==> src/rtl/comparador_serial_d_i_pkg.sv <==
// Shared constants for the serial comparator: result codes, FSM state encodings
// and the typical (non-MSB) bit-cell rule.
package comparador_serial_d_i_pkg;

    typedef logic [1:0] resultado_t;
    typedef logic [1:0] estado_t;

    // Result codes double as the carry encoding between bit cells
    localparam resultado_t RES_IGUAL = 2'b00;
    localparam resultado_t RES_MAYOR = 2'b01;
    localparam resultado_t RES_MENOR = 2'b10;

    localparam estado_t REPOSO  = 2'd0;
    localparam estado_t COMPARA = 2'd1;
    localparam estado_t LISTO   = 2'd2;

    // A differing bit pair overrides any verdict from lower bits
    function automatic resultado_t reglaTipica(
        input logic       a,
        input logic       b,
        input resultado_t carry
    );
        if (a != b) begin
            return a ? RES_MAYOR : RES_MENOR;
        end
        return carry;
    endfunction

endpackage

==> src/rtl/celda_d_i.sv <==
// One bit step of the LSB-first comparator. With COMPARADOR_SIGNO_EN defined the
// final (MSB) cell treats the bits as two's-complement sign bits.
module celda_d_i
    import comparador_serial_d_i_pkg::*;
(
    input  logic       a_i,
    input  logic       b_i,
    input  logic [1:0] carryIn,
    input  logic       es_final,
    output logic [1:0] carryOut
);

    always_comb begin
        carryOut = reglaTipica(a_i, b_i, carryIn);
`ifdef COMPARADOR_SIGNO_EN
        // A set sign bit means the more negative operand
        if (es_final && (a_i != b_i)) begin
            carryOut = a_i ? RES_MENOR : RES_MAYOR;
        end
`endif
    end

`ifndef COMPARADOR_SIGNO_EN
    logic unusedFinal;
    assign unusedFinal = es_final;
`endif

endmodule

==> src/rtl/comparador_serial_d_i.sv <==
// Bit-serial magnitude comparator with valid/ready handshakes on both sides.
// Signed comparison is selected at build time by COMPARADOR_SIGNO_EN.
module comparador_serial_d_i
    import comparador_serial_d_i_pkg::*;
#(
    parameter int unsigned ANCHO = 3
) (
    input  logic             clk,
    input  logic             rst_n,
    input  logic [ANCHO-1:0] palabraA,
    input  logic [ANCHO-1:0] palabraB,
    input  logic             entrada_valida,
    output logic             entrada_lista,
    output logic [1:0]       resultado,
    output logic             salida_valida,
    input  logic             salida_lista
);

    localparam int unsigned CW = $clog2(ANCHO);
    localparam logic [CW-1:0] ULTIMO = CW'(ANCHO - 1);

    estado_t          estadoQ, estadoD;
    logic [ANCHO-1:0] regAQ, regAD;
    logic [ANCHO-1:0] regBQ, regBD;
    logic [CW-1:0]    contadorQ, contadorD;
    resultado_t       acarreoQ, acarreoD;

    logic       esFinal;
    resultado_t acarreoCelda;

    assign esFinal = (contadorQ == ULTIMO);

    // Shift registers present the current bit at position 0
    celda_d_i uCelda (
        .a_i      (regAQ[0]),
        .b_i      (regBQ[0]),
        .carryIn  (acarreoQ),
        .es_final (esFinal),
        .carryOut (acarreoCelda)
    );

    always_comb begin
        estadoD   = estadoQ;
        regAD     = regAQ;
        regBD     = regBQ;
        contadorD = contadorQ;
        acarreoD  = acarreoQ;
        case (estadoQ)
            REPOSO: begin
                if (entrada_valida) begin
                    regAD     = palabraA;
                    regBD     = palabraB;
                    contadorD = '0;
                    acarreoD  = RES_IGUAL;
                    estadoD   = COMPARA;
                end
            end
            COMPARA: begin
                acarreoD = acarreoCelda;
                regAD    = {1'b0, regAQ[ANCHO-1:1]};
                regBD    = {1'b0, regBQ[ANCHO-1:1]};
                if (esFinal) begin
                    estadoD = LISTO;
                end else begin
                    contadorD = contadorQ + CW'(1);
                end
            end
            LISTO: begin
                if (salida_lista) begin
                    estadoD = REPOSO;
                end
            end
            default: estadoD = REPOSO;
        endcase
    end

    always_ff @(posedge clk or negedge rst_n) begin
        if (!rst_n) begin
            estadoQ   <= REPOSO;
            regAQ     <= '0;
            regBQ     <= '0;
            contadorQ <= '0;
            acarreoQ  <= RES_IGUAL;
        end else begin
            estadoQ   <= estadoD;
            regAQ     <= regAD;
            regBQ     <= regBD;
            contadorQ <= contadorD;
            acarreoQ  <= acarreoD;
        end
    end

    // Outputs decode straight from state so reset clears them without an edge
    always_comb begin
        entrada_lista = (estadoQ == REPOSO);
        salida_valida = (estadoQ == LISTO);
        resultado     = (estadoQ == LISTO) ? acarreoQ : RES_IGUAL;
    end

endmodule

==> config.mk <==
export PLATFORM = asap7
export DESIGN_NAME = comparador_serial_d_i
export DESIGN_NICKNAME = d
export VERILOG_FILES = /design/src/rtl/comparador_serial_d_i_pkg.sv /design/src/rtl/celda_d_i.sv /design/src/rtl/comparador_serial_d_i.sv
export SDC_FILE = /design/constraint.sdc
export NUM_CORES = 1
export LEC_CHECK = 0
export ABC_AREA = 1
export BUFFER_PORTS_ARGS = -buffer_cell BUFx2_ASAP7_75t_R
export CORE_UTILIZATION = 45
export CORNER = TC
export DETAILED_ROUTE_END_ITERATION = 8
export PLACE_DENSITY = 0.72
export SYNTH_ARGS = -nofsm -noshare
export SYNTH_HDL_FRONTEND = slang
export SYNTH_SLANG_ARGS = --single-unit
export TNS_END_PERCENT = 1
==> constraint.sdc <==
# times in ps, capacitances in fF
create_clock -name clk -period 200 [get_ports clk]
set_clock_uncertainty 15 [all_clocks]
set_input_delay 40 -clock clk [delete_from_list [all_inputs] [get_ports clk]]
set_output_delay 40 -clock clk [all_outputs]
set_load 1 [all_outputs]
==> asap7_excerpts/config.mk <==
# Some lines of asap7/config.mk
# The design's config.mk overrides what is set with ?=.
export DONT_USE_CELLS          = *x1p*_ASAP7* *xp*_ASAP7*
export DONT_USE_CELLS          += SDF* ICG*
export IO_PLACER_H             ?= M4
export IO_PLACER_V             ?= M5
export PLACE_DENSITY ?= 0.60
export MIN_ROUTING_LAYER       ?= M2
export MIN_CLK_ROUTING_LAYER   ?= M4
export MAX_ROUTING_LAYER       ?= M7
==> asap7_excerpts/tech.lef <==
# Some lines of asap7/lef/asap7_tech_1x_201209.lef
LAYER M1
  TYPE ROUTING ;
  DIRECTION VERTICAL ;
  PITCH 0.036 ;
  WIDTH 0.018 ;
END M1
LAYER M2
  TYPE ROUTING ;
  DIRECTION HORIZONTAL ;
  WIDTH 0.018 ;
  PITCH 0.045 0.036 ;
END M2
LAYER M3
  TYPE ROUTING ;
  DIRECTION VERTICAL ;
  PITCH 0.036 ;
  WIDTH 0.018 ;
END M3
LAYER M4
  TYPE ROUTING ;
  DIRECTION HORIZONTAL ;
  PITCH 0.048 ;
  WIDTH 0.024 ;
END M4
LAYER M5
  TYPE ROUTING ;
  DIRECTION VERTICAL ;
  PITCH 0.048 ;
  WIDTH 0.024 ;
END M5
LAYER M6
  TYPE ROUTING ;
  DIRECTION HORIZONTAL ;
  PITCH 0.064 ;
  WIDTH 0.032 ;
END M6
LAYER M7
  TYPE ROUTING ;
  DIRECTION VERTICAL ;
  PITCH 0.064 ;
  WIDTH 0.032 ;
  TYPE ROUTING ;
  DIRECTION VERTICAL ;
END M7
# Some lines of asap7/lef/asap7sc7p5t_28_R_1x_220121a.lef
SITE asap7sc7p5t
  CLASS CORE ;
  SIZE 0.054 BY 0.270 ;
END asap7sc7p5t
==> asap7_excerpts/setRC.tcl <==
# Some lines of asap7/setRC.tcl
# Resistance in kohm and capacitance in fF, per um of wire. Final timing uses extracted values instead.
set_layer_rc -layer M2 -resistance 4.62311E-02 -capacitance 1.84542E-01
set_layer_rc -layer M3 -resistance 3.63251E-02 -capacitance 1.53955E-01
set_layer_rc -layer M4 -resistance 2.03083E-02 -capacitance 1.89434E-01
set_layer_rc -layer M5 -resistance 1.93005E-02 -capacitance 1.71593E-01
set_layer_rc -layer M6 -resistance 1.18619E-02 -capacitance 1.76146E-01
set_layer_rc -layer M7 -resistance 1.25311E-02 -capacitance 1.47030E-01
set_wire_rc -signal -resistance 3.23151E-02 -capacitance 1.73323E-01
set_wire_rc -clock -resistance 5.13971E-02 -capacitance 1.44549E-01
==> asap7_excerpts/cells.lib <==
/* Parts of the Liberty data used for synthesis and timing (excerpt, values as in the source).
   Cells: for some kinds of gate, the type with the most instances after synthesis of run 1. It also
   covers part of the worst setup path after synthesis of run 1. Some of that path's arcs have their
   delay table, in full. The other tables are samples, cut to their first index points. Units and
   nominal conditions, the same in each file, are given once. Everything else is left out. */
/* asap7/lib/NLDM/asap7sc7p5t_INVBUF_RVT_TT_nldm_220122.lib.gz */
library (asap7sc7p5t_INVBUF_RVT_TT_nldm_211120) {
  delay_model : table_lookup;
  capacitive_load_unit (1,ff);
  leakage_power_unit : "1pW";
  time_unit : "1ps";
  voltage_unit : "1V";
  nom_temperature : 25;
  nom_voltage : 0.7;
  operating_conditions (PVT_0P7V_25C) {
    process : 1;
    temperature : 25;
    voltage : 0.7;
  }
  lu_table_template (delay_template_7x7_x1) {
    variable_1 : input_net_transition;
    variable_2 : total_output_net_capacitance;
  }
  cell (INVx1_ASAP7_75t_R) {
    area : 0.04374;
    leakage_power () {
      value : 51.1588;
    }
    pin (Y) {
      direction : output;
      function : "!A";
      max_capacitance : 46.08;
    }
    pin (A) {
      direction : input;
      capacitance : 0.619928;
      rise_capacitance : 0.619928;
      fall_capacitance : 0.619647;
    }
  }
  cell (INVx8_ASAP7_75t_R) {
    area : 0.1458;
    pin (Y) {
      direction : output;
      function : "!A";
      max_capacitance : 368.64;
      timing () {
        related_pin : "A";
        timing_sense : negative_unate;
        timing_type : combinational;
        cell_fall (delay_template_7x7_x1) {
          index_1 ("5, 10, 20, 40, 80, 160, 320");
          index_2 ("5.76, 11.52, 23.04, 46.08, 92.16, 184.32, 368.64");
          values ( \
            "6.02523, 8.46187, 13.2697, 22.819, 41.8789, 80.0491, 156.379", \
            "7.63751, 10.2272, 15.1179, 24.5528, 43.5797, 81.736, 158.039", \
            "9.94705, 13.3265, 18.5526, 28.0653, 47.0798, 85.258, 161.507", \
            "12.9758, 17.6664, 24.704, 35.2353, 54.2503, 92.396, 168.591", \
            "16.8451, 23.3935, 33.096, 47.3367, 68.9732, 107.041, 183.292", \
            "21.7351, 30.5408, 43.8776, 63.523, 92.5812, 135.423, 211.993", \
            "27.2904, 39.5492, 58.0677, 84.9283, 124.825, 183.462, 270.099" \
          );
        }
      }
    }
    pin (A) {
      direction : input;
      capacitance : 4.61057;
      rise_capacitance : 4.61057;
      fall_capacitance : 4.60787;
    }
  }
}
/* asap7/lib/NLDM/asap7sc7p5t_OA_RVT_TT_nldm_211120.lib.gz */
library (asap7sc7p5t_OA_RVT_TT_nldm_211120) {
  cell (OAI21x1_ASAP7_75t_R) {
    area : 0.11664;
    leakage_power () {
      value : 140.085;
    }
    pin (Y) {
      direction : output;
      function : "(!A1 * !A2) + (!B)";
      max_capacitance : 46.08;
    }
    pin (A1) {
      direction : input;
      capacitance : 1.1124;
      rise_capacitance : 1.1124;
      fall_capacitance : 1.09705;
    }
    pin (A2) {
      direction : input;
      capacitance : 0.952497;
      rise_capacitance : 0.952497;
      fall_capacitance : 0.952422;
    }
    pin (B) {
      direction : input;
      capacitance : 1.25069;
      rise_capacitance : 1.24855;
      fall_capacitance : 1.25069;
    }
  }
}
/* asap7/lib/NLDM/asap7sc7p5t_SEQ_RVT_TT_nldm_220123.lib */
library (asap7sc7p5t_SEQ_RVT_TT_nldm_220123) {
  lu_table_template (delay_template_7x7) {
    variable_1 : input_net_transition;
    variable_2 : total_output_net_capacitance;
  }
  power_lut_template (passive_power_template_7x1) {
    variable_1 : input_transition_time;
  }
  cell (DFFASRHQNx1_ASAP7_75t_R) {
    area : 0.37908;
    leakage_power () {
      value : 288.555;
    }
    pin (QN) {
      direction : output;
      function : "IQN";
      max_capacitance : 46.08;
      timing () {
        related_pin : "CLK";
        timing_sense : non_unate;
        timing_type : rising_edge;
        cell_rise (delay_template_7x7) {
          index_1 ("5, 10, 20, 40, 80, 160, 320");
          index_2 ("0.72, 1.44, 2.88, 5.76, 11.52, 23.04, 46.08");
          values ( \
            "51.286, 56.4726, 65.0016, 79.1087, 103.387, 149.391, 240.437", \
            "53.0107, 58.1956, 66.7304, 80.8384, 105.117, 151.12, 242.151", \
            "56.3661, 61.5683, 70.0939, 84.197, 108.496, 154.343, 245.679", \
            "61.9452, 67.1315, 75.668, 89.7751, 114.05, 160.054, 251.087", \
            "69.8395, 75.034, 83.5705, 97.6775, 121.97, 167.944, 259.157", \
            "80.5917, 85.7686, 94.3048, 108.414, 132.658, 178.637, 269.669", \
            "94.6007, 99.7828, 108.309, 122.414, 146.703, 192.672, 283.54" \
          );
        }
      }
    }
    pin (CLK) {
      direction : input;
      capacitance : 0.462899;
      rise_capacitance : 0.462899;
      fall_capacitance : 0.461096;
      internal_power () {
        when : "(!D * !RESETN * !SETN * !QN)";
        rise_power (passive_power_template_7x1) {
          index_1 ("5, 10, 20");
          values ( \
            "0.267014, 0.264108, 0.259228" \
          );
        }
      }
    }
    pin (D) {
      direction : input;
      capacitance : 0.561679;
      rise_capacitance : 0.561679;
      fall_capacitance : 0.558755;
    }
    pin (RESETN) {
      direction : input;
      capacitance : 0.73979;
      rise_capacitance : 0.73979;
      fall_capacitance : 0.737324;
    }
    pin (SETN) {
      direction : input;
      capacitance : 1.07945;
      rise_capacitance : 1.07724;
      fall_capacitance : 1.07945;
    }
    ff (IQN,IQNN) {
      clear : "!SETN";
      clocked_on : "CLK";
      next_state : "!D";
      preset : "!RESETN";
    }
  }
}
/* asap7/lib/NLDM/asap7sc7p5t_SIMPLE_RVT_TT_nldm_211120.lib.gz */
library (asap7sc7p5t_SIMPLE_RVT_TT_nldm_211120) {
  power_lut_template (power_template_7x7_x1) {
    variable_1 : input_transition_time;
    variable_2 : total_output_net_capacitance;
  }
  cell (AND3x1_ASAP7_75t_R) {
    area : 0.08748;
    leakage_power () {
      value : 100.76;
    }
    pin (Y) {
      direction : output;
      function : "(A * B * C)";
      max_capacitance : 46.08;
    }
    pin (A) {
      direction : input;
      capacitance : 0.589755;
      rise_capacitance : 0.589102;
      fall_capacitance : 0.589755;
    }
    pin (B) {
      direction : input;
      capacitance : 0.553015;
      rise_capacitance : 0.553015;
      fall_capacitance : 0.541101;
    }
    pin (C) {
      direction : input;
      capacitance : 0.55229;
      rise_capacitance : 0.55229;
      fall_capacitance : 0.539277;
    }
  }
  cell (NAND2x1_ASAP7_75t_R) {
    area : 0.08748;
    leakage_power () {
      value : 91.2355;
    }
    pin (Y) {
      direction : output;
      function : "(!A) + (!B)";
      max_capacitance : 46.08;
      internal_power () {
        related_pin : "B";
        rise_power (power_template_7x7_x1) {
          index_1 ("5, 10");
          index_2 ("0.72, 1.44");
          values ( \
            "0.193895, 0.201608", \
            "0.186267, 0.19231" \
          );
        }
      }
    }
    pin (A) {
      direction : input;
      capacitance : 0.990183;
      rise_capacitance : 0.990183;
      fall_capacitance : 0.953971;
    }
    pin (B) {
      direction : input;
      capacitance : 0.990331;
      rise_capacitance : 0.988843;
      fall_capacitance : 0.990331;
    }
  }
}
The excerpt's cells in the synthesized netlist of run 1
Cells by type
  DFFASRHQNx1: count 12, area of all instances 4.549 µm²
  NAND2x1: count 12, area of all instances 1.050 µm²
  INVx1: count 12, area of all instances 0.525 µm²
  OAI21x1: count 8, area of all instances 0.933 µm²
  AND3x1: count 3, area of all instances 0.262 µm²
  INVx8: count 1, area of all instances 0.146 µm²
  other types (16): count 27, area of all instances 3.251 µm²
  total: count 75, area of all instances 10.716 µm²

Cell delays on the worst setup path before layout of run 1
OpenSTA, ideal clock, no wires.
Launch
  kind: register to register
  clock arrival at the launching flip-flop: 0.0 ps
Arcs
  DFFASRHQNx1: arc CLK to QN, edge in and out rise to rise, input slew 0.0 ps, output load 2.34 fF, cell delay 60.1 ps
  BUFx12f: arc A to Y, edge in and out rise to rise, input slew 34.5 ps, output load 10.32 fF, cell delay 25.8 ps
  INVx8: arc A to Y, edge in and out rise to fall, input slew 13.7 ps, output load 3.79 fF, cell delay 7.5 ps
  AO21x1: arc B to Y, edge in and out fall to fall, input slew 7.2 ps, output load 1.20 fF, cell delay 23.4 ps
  BUFx6f: arc A to Y, edge in and out fall to fall, input slew 13.0 ps, output load 8.44 fF, cell delay 22.8 ps
  NAND2x1: arc B to Y, edge in and out fall to rise, input slew 14.3 ps, output load 0.57 fF, cell delay 10.9 ps
  OA21x2: arc B to Y, edge in and out rise to rise, input slew 16.8 ps, output load 0.56 fF, cell delay 22.3 ps
End of the path
  arrival: 172.7 ps
  data required time: 166.2 ps
  slack: -6.4 ps

==> impl_metrics.csv, run 1 <==
group,metric,value,unit
grt,grt_use_total,4.692,%
synth,ys.warnings.count,1,
setup_path,critical_path_required,145,ps
synth,synthTopCellsByArea,"DFFASRHQNx1, NAND2x1, OAI21x1",
power,p_clk_share,12.5,%
synth,synth.avg_cell_area,0.1429,um2
setup_path,regToRegSetupSlack,-27,ps
floorplanning,dieWidth,6.879,um
clocking,cts_buffers,3,
power,p_int,264.8,uW
timing,tns,-265.4,ps
clocking,insertion_delay,40,ps
power,power_switching,180.0,uW
clocking,cts_tree,"done",
clocking,cts_num_sinks,12,
power,powerDensity,31550,nW/um2
setup_path,critPathLaunch,"estadoQ[1]",
floorplanning,die_height,6.879,um
clocking,cts_root_buffer,"BUFx2",
timing,tightestPinTransition,54.10,ps
grt,grt_max_degree,13,
synth,ys_ff_latch,12,
setup_path,r2r_end,"regAQ[1]",
routing,wirelength,166,um
synth,ys_seq_area_share,42.45,%
routing,vias,708,
place,globalplace.congestion,0.4912,
routing,highest_layer,"M5",
timing,setup_violations,14,
clocking,path_clk_slew,21,ps
grt,grt_pass1_wl,290,um
routing,routedWlPerCell,1.153,um
timing,slew_headroom,83.09,%
timing,final_hold_viol_count,0,
layout,antenna_cells,0,
synth,netlist_area,10.72,um2
power,power_frac_comb,58.1,%
hold_path,hp-class,"in2reg",
layout,area_growth_syn_to_layout,31.57,%
floorplanning,start_util,48.58,%
routing,wl_m2,56,um
timing,min_period,232.6,ps
timing,worst_slack,-32.57,ps
outcome,violations,"setup timing",
job,cap_violations,0,
floorplanning,die_area,47.32,um2
power,p_seq_share,29.4,%
clocking,cts.htree.levels,1,
synth,synth_ff_type,"DFFASRHQNx1",
outcome,status,"finished, violations left",
grt,grt.overflow.total,0,
setup_path,arrival,178,ps
routing,drt_iter0_drc,8,
timing,rsz0062_at_grt,"yes",
power,peakVddDrop,12.83,mV
routing,drc,0,
routing,first_pass_iters,2,
power,p_sw_share,40.46,%
setup_path,cp-end-kind,"output pin",
setup_path,cp_max_fo,5,
routing,m3_length,89,um
setup_path,critPathLaunchType,"flip-flop",
grt,first_global_vias,708,
synth,synth_top_cell_by_area,"DFFASRHQNx1",
timing,slew_violations,0,
clocking,max-clock-path-buffers,2,
layout,drive_gt1_share,39.09,%
place,portBuffers,13,
synth,ys_types,22,
power,leakage,9.779,nW
synth,async_flop_share,100.0,%
floorplanning,rows,17,
synth,syn_inst,75,
timing,post-route-period-util,116.3,%
power,p_total,444.8,uW
synth,synth_common_cells,"DFFASRHQNx1, INVx1, NAND2x1",
setup_path,endpoint,"resultado[1]",
floorplanning,io_pins,14,
routing,detail-route-antenna-nets,0,
routing,vias_per_cell,4.917,
place,dp_hpwl,132.4,um
setup_path,reg2regPathDepth,7,
routing,dr_wl_m4,10,um
layout,nets,121,
timing,max_freq,4300,MHz
floorplanning,core_area,22.06,um2
synth,synth.top_cell.area_share,42.45,%
setup_path,worstSetupPathType,"reg2out",
setup_path,r2r_start,"estadoQ[1]",
power by group through the flow:
stage               clock [mW]  combinational [mW]  sequential (mW)
floorplan                    0               0.214            0.133
global placement             0               0.241            0.132
detailed placement           0               0.245            0.133
CTS                     0.0565               0.254            0.131
global route            0.0585               0.271            0.133
finish                  0.0558               0.258            0.131
layout make-up:
cell class | instances | area [um2]
Multi-Input combinational cell | 45 | 4.826
Tap cell | 34 | 0.9914
Clock buffer | 4 | 0.3937
Timing Repair Buffer | 23 | 2.056
Inverter | 14 | 0.7582
Tie cell | 12 | 0.5249
Fill cell | 130 | 7.961
Sequential cell | 12 | 4.549
sequential cells by signal, indices dropped and copies added (netlist names):
signal and flops:
acarreoQ 2, contadorQ 2, estadoQ 2, regAQ 3
regBQ 3
per-layer routing:
metal / GRT usage, % / vias up
M1: - / 292
M6: 0 / 0
M7: 0 / -
M5: 2.802 / 0
M2: 8.794 / 380
M3: 9.627 / 26
M4: 1.715 / 10
cell families (layout without fill, tap and decap cells):
logic type	Yosys count	count (layout)	share of synthesized area, %
buf+inv	17	41	12.11
compound gates	19	19	19.86
other cells	1	12	0.4082
xor+xnor	1	1	1.497
simple gates	25	25	23.67
flops	12	12	42.45
how the worst min path moves through the flow:
stage          cells past startpoint  slack (ps)           to        start
2_1_floorplan                      0           4  acarreoQ[0]        rst_n
3_3_place_gp                       1          31     regAQ[2]        rst_n
3_5_place_dp                       1          31     regAQ[1]        rst_n
4_1_cts                            2           1     regBQ[2]  palabraB[2]
5_1_grt                            2         0.4     regBQ[2]  palabraB[2]
6_report                           2           2     regBQ[2]  palabraB[2]
worst max-delay path, cell delays in order (launching register included):
cell and delay (ps):
DFFASRHQNx1 62, BUFx6f 26, INVx8 8, AND3x1 22
BUFx3 17
through the flow:
step | std cells | hold slack [ps] | utilization, % | setup WS [ps] | area (um2)
6_report | 144 | 2.182 | 63.91 | -32.57 | 14.10
3_5_place_dp | 135 | 31.33 | 59.81 | -6.205 | 13.19
3_3_place_gp | 135 | 30.99 | 59.81 | -4.164 | 13.19
5_1_grt | 144 | 0.4145 | 63.91 | -39.51 | 14.10
2_1_floorplan | 86 | 3.837 | - | -4.341 | 11.17
4_1_cts | 144 | 1.048 | 63.58 | -33.63 | 14.03
layout by cell type (no fill, tap or decap), drive strengths merged, types with 2 or more instances in the layout:
cell / instances
BUF: 27
OA21: 4
OR3: 2
AO22: 2
AND3: 3
OAI21: 8
DFFASRHQN: 12
AND2: 2
NAND2: 16
NOR2: 2
TIEHI: 12
INV: 14
AO21: 3
repair_timing:
item                                   in CTS  in global routing
setup buffers                               2                  0
hold buffers                                3                  0
setup endpoints to repair                  11                 14
pin swaps                                   7                  0
gates resized for setup                     3                  2
endpoints found under the hold margin      13                  0
Power figures use the tool's default switching activity.
==> inputs of run 2 (changes only) <==
--- a/config.mk
+++ b/config.mk
@@ -11,2 +11,3 @@
 export CORNER = TC
+export CTS_CLUSTER_SIZE = 20
 export DETAILED_ROUTE_END_ITERATION = 8
--- a/constraint.sdc
+++ b/constraint.sdc
@@ -5,2 +5,2 @@
 set_output_delay 40 -clock clk [all_outputs]
-set_load 1 [all_outputs]
+set_load 2 [all_outputs]
==> run 2 against run 1 <==
Compared with the run above:
- fmax decreased by 1.3%
- critical endpoint unchanged
- the flow still finishes with violations (setup timing)
- critical path depth stayed put
- largest cell class unchanged
- cell count increased by 0.69%
==> impl_metrics.csv, run 2 (synthesis results as in run 1) <==
group,metric,value,unit
clocking,max-clock-path-buffers,2,
grt,grt_pass1_wl,290,um
layout,nets,122,
timing,min_period,235.5,ps
setup_path,reg2regPathDepth,7,
place,portBuffers,13,
timing,holdWs,4.281,ps
floorplanning,dieWidth,6.879,um
clocking,insertion_delay,40,ps
clocking,cts_buffers,3,
grt,grt.overflow.total,0,
timing,final_hold_viol_count,0,
floorplanning,rows,17,
timing,slew_headroom,83.13,%
floorplanning,die_height,6.879,um
clocking,cts_tree,"done",
grt,grt_use_total,4.707,%
power,powerDensity,31270,nW/um2
layout,fill_cells,121,
timing,setup_violations,14,
place,dp_hpwl,131.2,um
timing,max_freq,4245,MHz
layout,area_growth_syn_to_layout,31.70,%
grt,first_global_vias,718,
routing,vias_per_cell,4.828,
routing,detail-route-antenna-nets,0,
timing,worst_slack,-35.55,ps
hold_path,holdPathStages,3,
setup_path,slowest_stage,"DFFASRHQNx1",
place,globalplace.congestion,0.4912,
setup_path,cp-end-kind,"output pin",
clocking,path_clk_slew,22,ps
power,peakVddDrop,9.225,mV
routing,wirelength,160,um
floorplanning,start_util,48.58,%
timing,slew_violations,0,
layout,final_common_cell,"BUFx2",
timing,rsz0062_at_grt,"yes",
grt,grt_max_degree,13,
power,leakage,9.766,nW
layout,final_cell_mix,"BUFx2, INVx1, NAND2x1, DFFASRHQNx1, TIEHIx1",
floorplanning,die_area,47.32,um2
outcome,status,"finished, violations left",
setup_path,worstSetupPathType,"reg2out",
layout,antenna_cells,0,
routing,drt_iter0_drc,15,
timing,post-route-period-util,117.8,%
job,cap_violations,0,
setup_path,max_stage_delay,62,ps
place,pre_cts_slack,-7.180,ps
clocking,cts_num_sinks,12,
routing,drc,0,
place,dpl.cell_count,135,
setup_path,crit_chain,"BUFx6f, INVx8, AND3x1, BUFx3",
layout,drive_gt1_share,39.64,%
setup_path,cp_max_fo,5,
setup_path,critical_path_required,145,ps
floorplanning,io_pins,14,
floorplanning,core_area,22.06,um2
routing,first_pass_iters,2,
timing,tns,-280.1,ps
routing,routedWlPerCell,1.103,um
setup_path,critPathLaunchType,"flip-flop",
timing,tightestPinTransition,54.00,ps
outcome,violations,"setup timing",
layout,top_regs,"regAQ: 3 flops, regBQ: 3 flops",
setup_path,arrival,181,ps
clocking,cts_root_buffer,"BUFx2",
clocking,cts.htree.levels,1,
layout,utilization,63.98,%
layout,instances_no_fill,145,
routing,vias,700,
hold_path,hp-class,"in2reg",
run 2: changes by cell type in the layout (fill, tap and decap cells not counted):
cell	previous run	this run
BUFx2	16	17
BUFx6f	4	3
BUFx3	6	7
run 2: what timing repair did:
action | CTS | global route
setup buffers | 2 | 0
endpoints found under the hold margin | 13 | 1
pin swaps | 7 | 0
gates resized for setup | 4 | 0
hold buffers | 3 | 1
endpoints found under the setup margin | 11 | 14
run 2: cell type report:
cell class	count	area [um2]	share of cell area [%]
Tie cell	12	0.5249	3.719
Inverter	14	0.7582	5.372
Sequential cell	12	4.549	32.23
Multi-Input combinational cell	45	4.826	34.19
Timing Repair Buffer	24	2.070	14.67
Tap cell	34	0.9914	7.025
Clock buffer	4	0.3937	2.789
run 2: metal layers:
metal / wire length (um) / global-route usage, % / share of wire [%]
M6: 0 / 0 / 0
M5: 9 / 2.539 / 5.6
M2: 55 / 9.494 / 34
M3: 84 / 9.496 / 53
M4: 11 / 1.458 / 6.9
M7: 0 / 0 / 0
run 2: final timing paths:
check                      slack [ps]            to    startpoint
max                               -36  resultado[1]    estadoQ[1]
min                                 4    estadoQ[1]  salida_lista
max reg2reg                       -28      regAQ[1]    estadoQ[1]
min reg2reg                        50   acarreoQ[0]   acarreoQ[0]
max in group asynchronous         138    estadoQ[0]         rst_n
min in group asynchronous          11      regAQ[2]         rst_n
run 2: worst max-delay path, delay by kind of cell, from the launching register on:
kind	cells	cell delay [ps]
DFF	1	62
buffers and inverters	3	54
and+or+nand+nor	1	23
run 2: power by group:
group	leakage, nW	total, mW	internal [mW]	switching, mW
Combinational	7.33	0.255	0.119	0.136
Clock	0.443	0.0557	0.0320	0.0237
Sequential	1.99	0.131	0.110	0.0205
Total	9.77	0.441	0.261	0.180
run 2: metrics by stage:
stage	cell area [um2]	power, mW
after CTS	14.04	0.4438
after detailed placement	13.19	0.3800
after global routing	14.11	0.4591
after global placement	13.19	0.3753
after floorplan	11.17	0.3495
final	14.11	0.4413
==> inputs of run 3 (changes only) <==
Settings changed: CORE_UTILIZATION 45 to 54, PLACE_DENSITY 0.72 to 0.8.
Clock period 200 ps to 270 ps, I/O delays scaled along.
==> run 3 against run 2 <==
Compared with the run above:
- the flow now finishes without violations
- register-to-register slack improved by 67 ps
- flip-flop and latch count unchanged
- sequential power decreased by 21%
- count of clock-buffer cells in the layout unchanged
- core utilization increased by 5.8 points
- critical path type unchanged
- largest power group unchanged
==> impl_metrics.csv, run 3 (synthesis results as in run 1) <==
group,metric,value,unit
routing,vias,681,
power,powerDensity,23510,nW/um2
routing,drt_iter0_drc,35,
place,pre_cts_slack,31.05,ps
layout,top_regs,"regAQ: 3 flops, regBQ: 3 flops",
setup_path,cp_max_fo,8,
floorplanning,dieWidth,6.454,um
floorplanning,io_pins,14,
clocking,path_clk_slew,26,ps
grt,grt_max_degree,13,
clocking,cts_root_buffer,"BUFx2",
hold_path,hp-class,"in2async",
setup_path,crit_chain,"INVx3, NOR2x1, BUFx2",
setup_path,cp-end-kind,"output pin",
clocking,post_cts_resized,0,
timing,tns,0,ps
setup_path,r2r_end,"regAQ[1]",
setup_path,slowest_stage,"DFFASRHQNx1",
job,cap_violations,0,
routing,wirelength,165,um
timing,max_freq,3856,MHz
clocking,cts_tree,"done",
timing,slew_headroom,71.59,%
grt,grt_use_total,5.506,%
grt,grt.overflow.total,0,
clocking,max-clock-path-buffers,2,
power,leakage,8.558,nW
routing,drc,0,
timing,tightestPinTransition,90.91,ps
layout,drive_gt1_share,36.19,%
layout,area_growth_syn_to_layout,24.49,%
layout,final_common_cell,"BUFx2",
timing,post-route-period-util,96.05,%
outcome,status,"finished, final reports clean",
timing,setup_violations,0,
setup_path,max_stage_delay,90,ps
place,portBuffers,13,
floorplanning,die_height,6.454,um
routing,vias_per_cell,4.971,
floorplanning,rows,16,
clocking,cts_buffers,3,
clocking,cts.htree.levels,1,
setup_path,critPathLaunchType,"flip-flop",
grt,grt_pass1_wl,291,um
routing,routedWlPerCell,1.204,um
layout,nets,116,
timing,final_hold_viol_count,0,
place,dp_hpwl,125,um
setup_path,arrival,190,ps
setup_path,regToRegSetupSlack,39,ps
layout,antenna_cells,0,
timing,rsz0062_at_grt,"no",
power,peakVddDrop,7.749,mV
grt,first_global_vias,685,
setup_path,critical_path_required,201,ps
setup_path,r2r_start,"estadoQ[0]",
routing,detail-route-antenna-nets,0,
clocking,insertion_delay,42,ps
floorplanning,core_area,19.13,um2
setup_path,reg2regPathDepth,3,
timing,min_period,259.3,ps
setup_path,worstSetupPathType,"reg2out",
floorplanning,die_area,41.65,um2
timing,worst_slack,10.66,ps
place,globalplace.congestion,0.4899,
timing,slew_violations,0,
routing,first_pass_iters,2,
floorplanning,start_util,56.02,%
layout,final_cell_mix,"BUFx2, INVx1, NAND2x1, DFFASRHQNx1, TIEHIx1",
clocking,cts_num_sinks,12,
run 3: changes by cell type in the layout (fill, tap and decap cells not counted):
cell    delta
BUFx3      -3
BUFx6f     -3
INVx3      +1
INVx4      -1
run 3: layout make-up:
type / instances / area [um2]
Clock buffer: 4 / 0.3937
Multi-Input combinational cell: 45 / 4.826
Tie cell: 12 / 0.5249
Sequential cell: 12 / 4.549
Timing Repair Buffer: 18 / 1.371
Tap cell: 32 / 0.9331
Fill cell: 107 / 5.788
Inverter: 14 / 0.7436
run 3: repair_timing:
action / 4_1_cts / 5_1_grt
hold buffers: 1 / 0
endpoints found under the hold margin: 12 / 0
setup buffers: 1 / 2
setup endpoints to repair: 2 / 2
run 3: worst max-delay path by stage:
stage | startpoint | depth (start not counted) | endpoint
floorplan | estadoQ[1] | 6 | regAQ[1]
global placement | estadoQ[1] | 5 | regBQ[0]
detailed placement | estadoQ[0] | 3 | regBQ[1]
CTS | estadoQ[0] | 3 | salida_valida
global route | estadoQ[0] | 3 | salida_valida
finish | estadoQ[0] | 3 | salida_valida
run 3: power breakdown:
part	internal (mW)	total (mW)	leakage (nW)	switching (mW)
sequential	0.0818	0.104	1.99	0.0222
combinational	0.0756	0.168	6.12	0.0922
clock	0.0237	0.0418	0.443	0.0181
run 3: through the flow:
stage | total power, mW | hold slack (ps) | cells | instance area, um2 | utilization, %
CTS | 0.3081 | 10.51 | 135 | 13.17 | 68.83
finish | 0.3136 | 9.502 | 137 | 13.34 | 69.74
detailed placement | 0.2643 | 45.45 | 129 | 12.61 | 65.93
floorplan | 0.2597 | 17.84 | 86 | 11.20 | -
global route | 0.3269 | 10.99 | 137 | 13.34 | 69.74
global placement | 0.2615 | 44.92 | 129 | 12.61 | 65.93
run 3: metal layers:
metal | up-vias | routed length [um] | track usage [%]
M1 | 282 | - | -
M2 | 357 | 63 | 11.64
M3 | 33 | 81 | 10.95
M4 | 9 | 13 | 2.323
M5 | 0 | 7 | 2.070
M6 | 0 | 0 | 0
M7 | - | 0 | 0
run 3: critical path: cells and delay by family, from the launching register on:
family,cells,cell delay [ps]
and+or+nand+nor,1,14
DFF,1,90
buffers and inverters,2,45
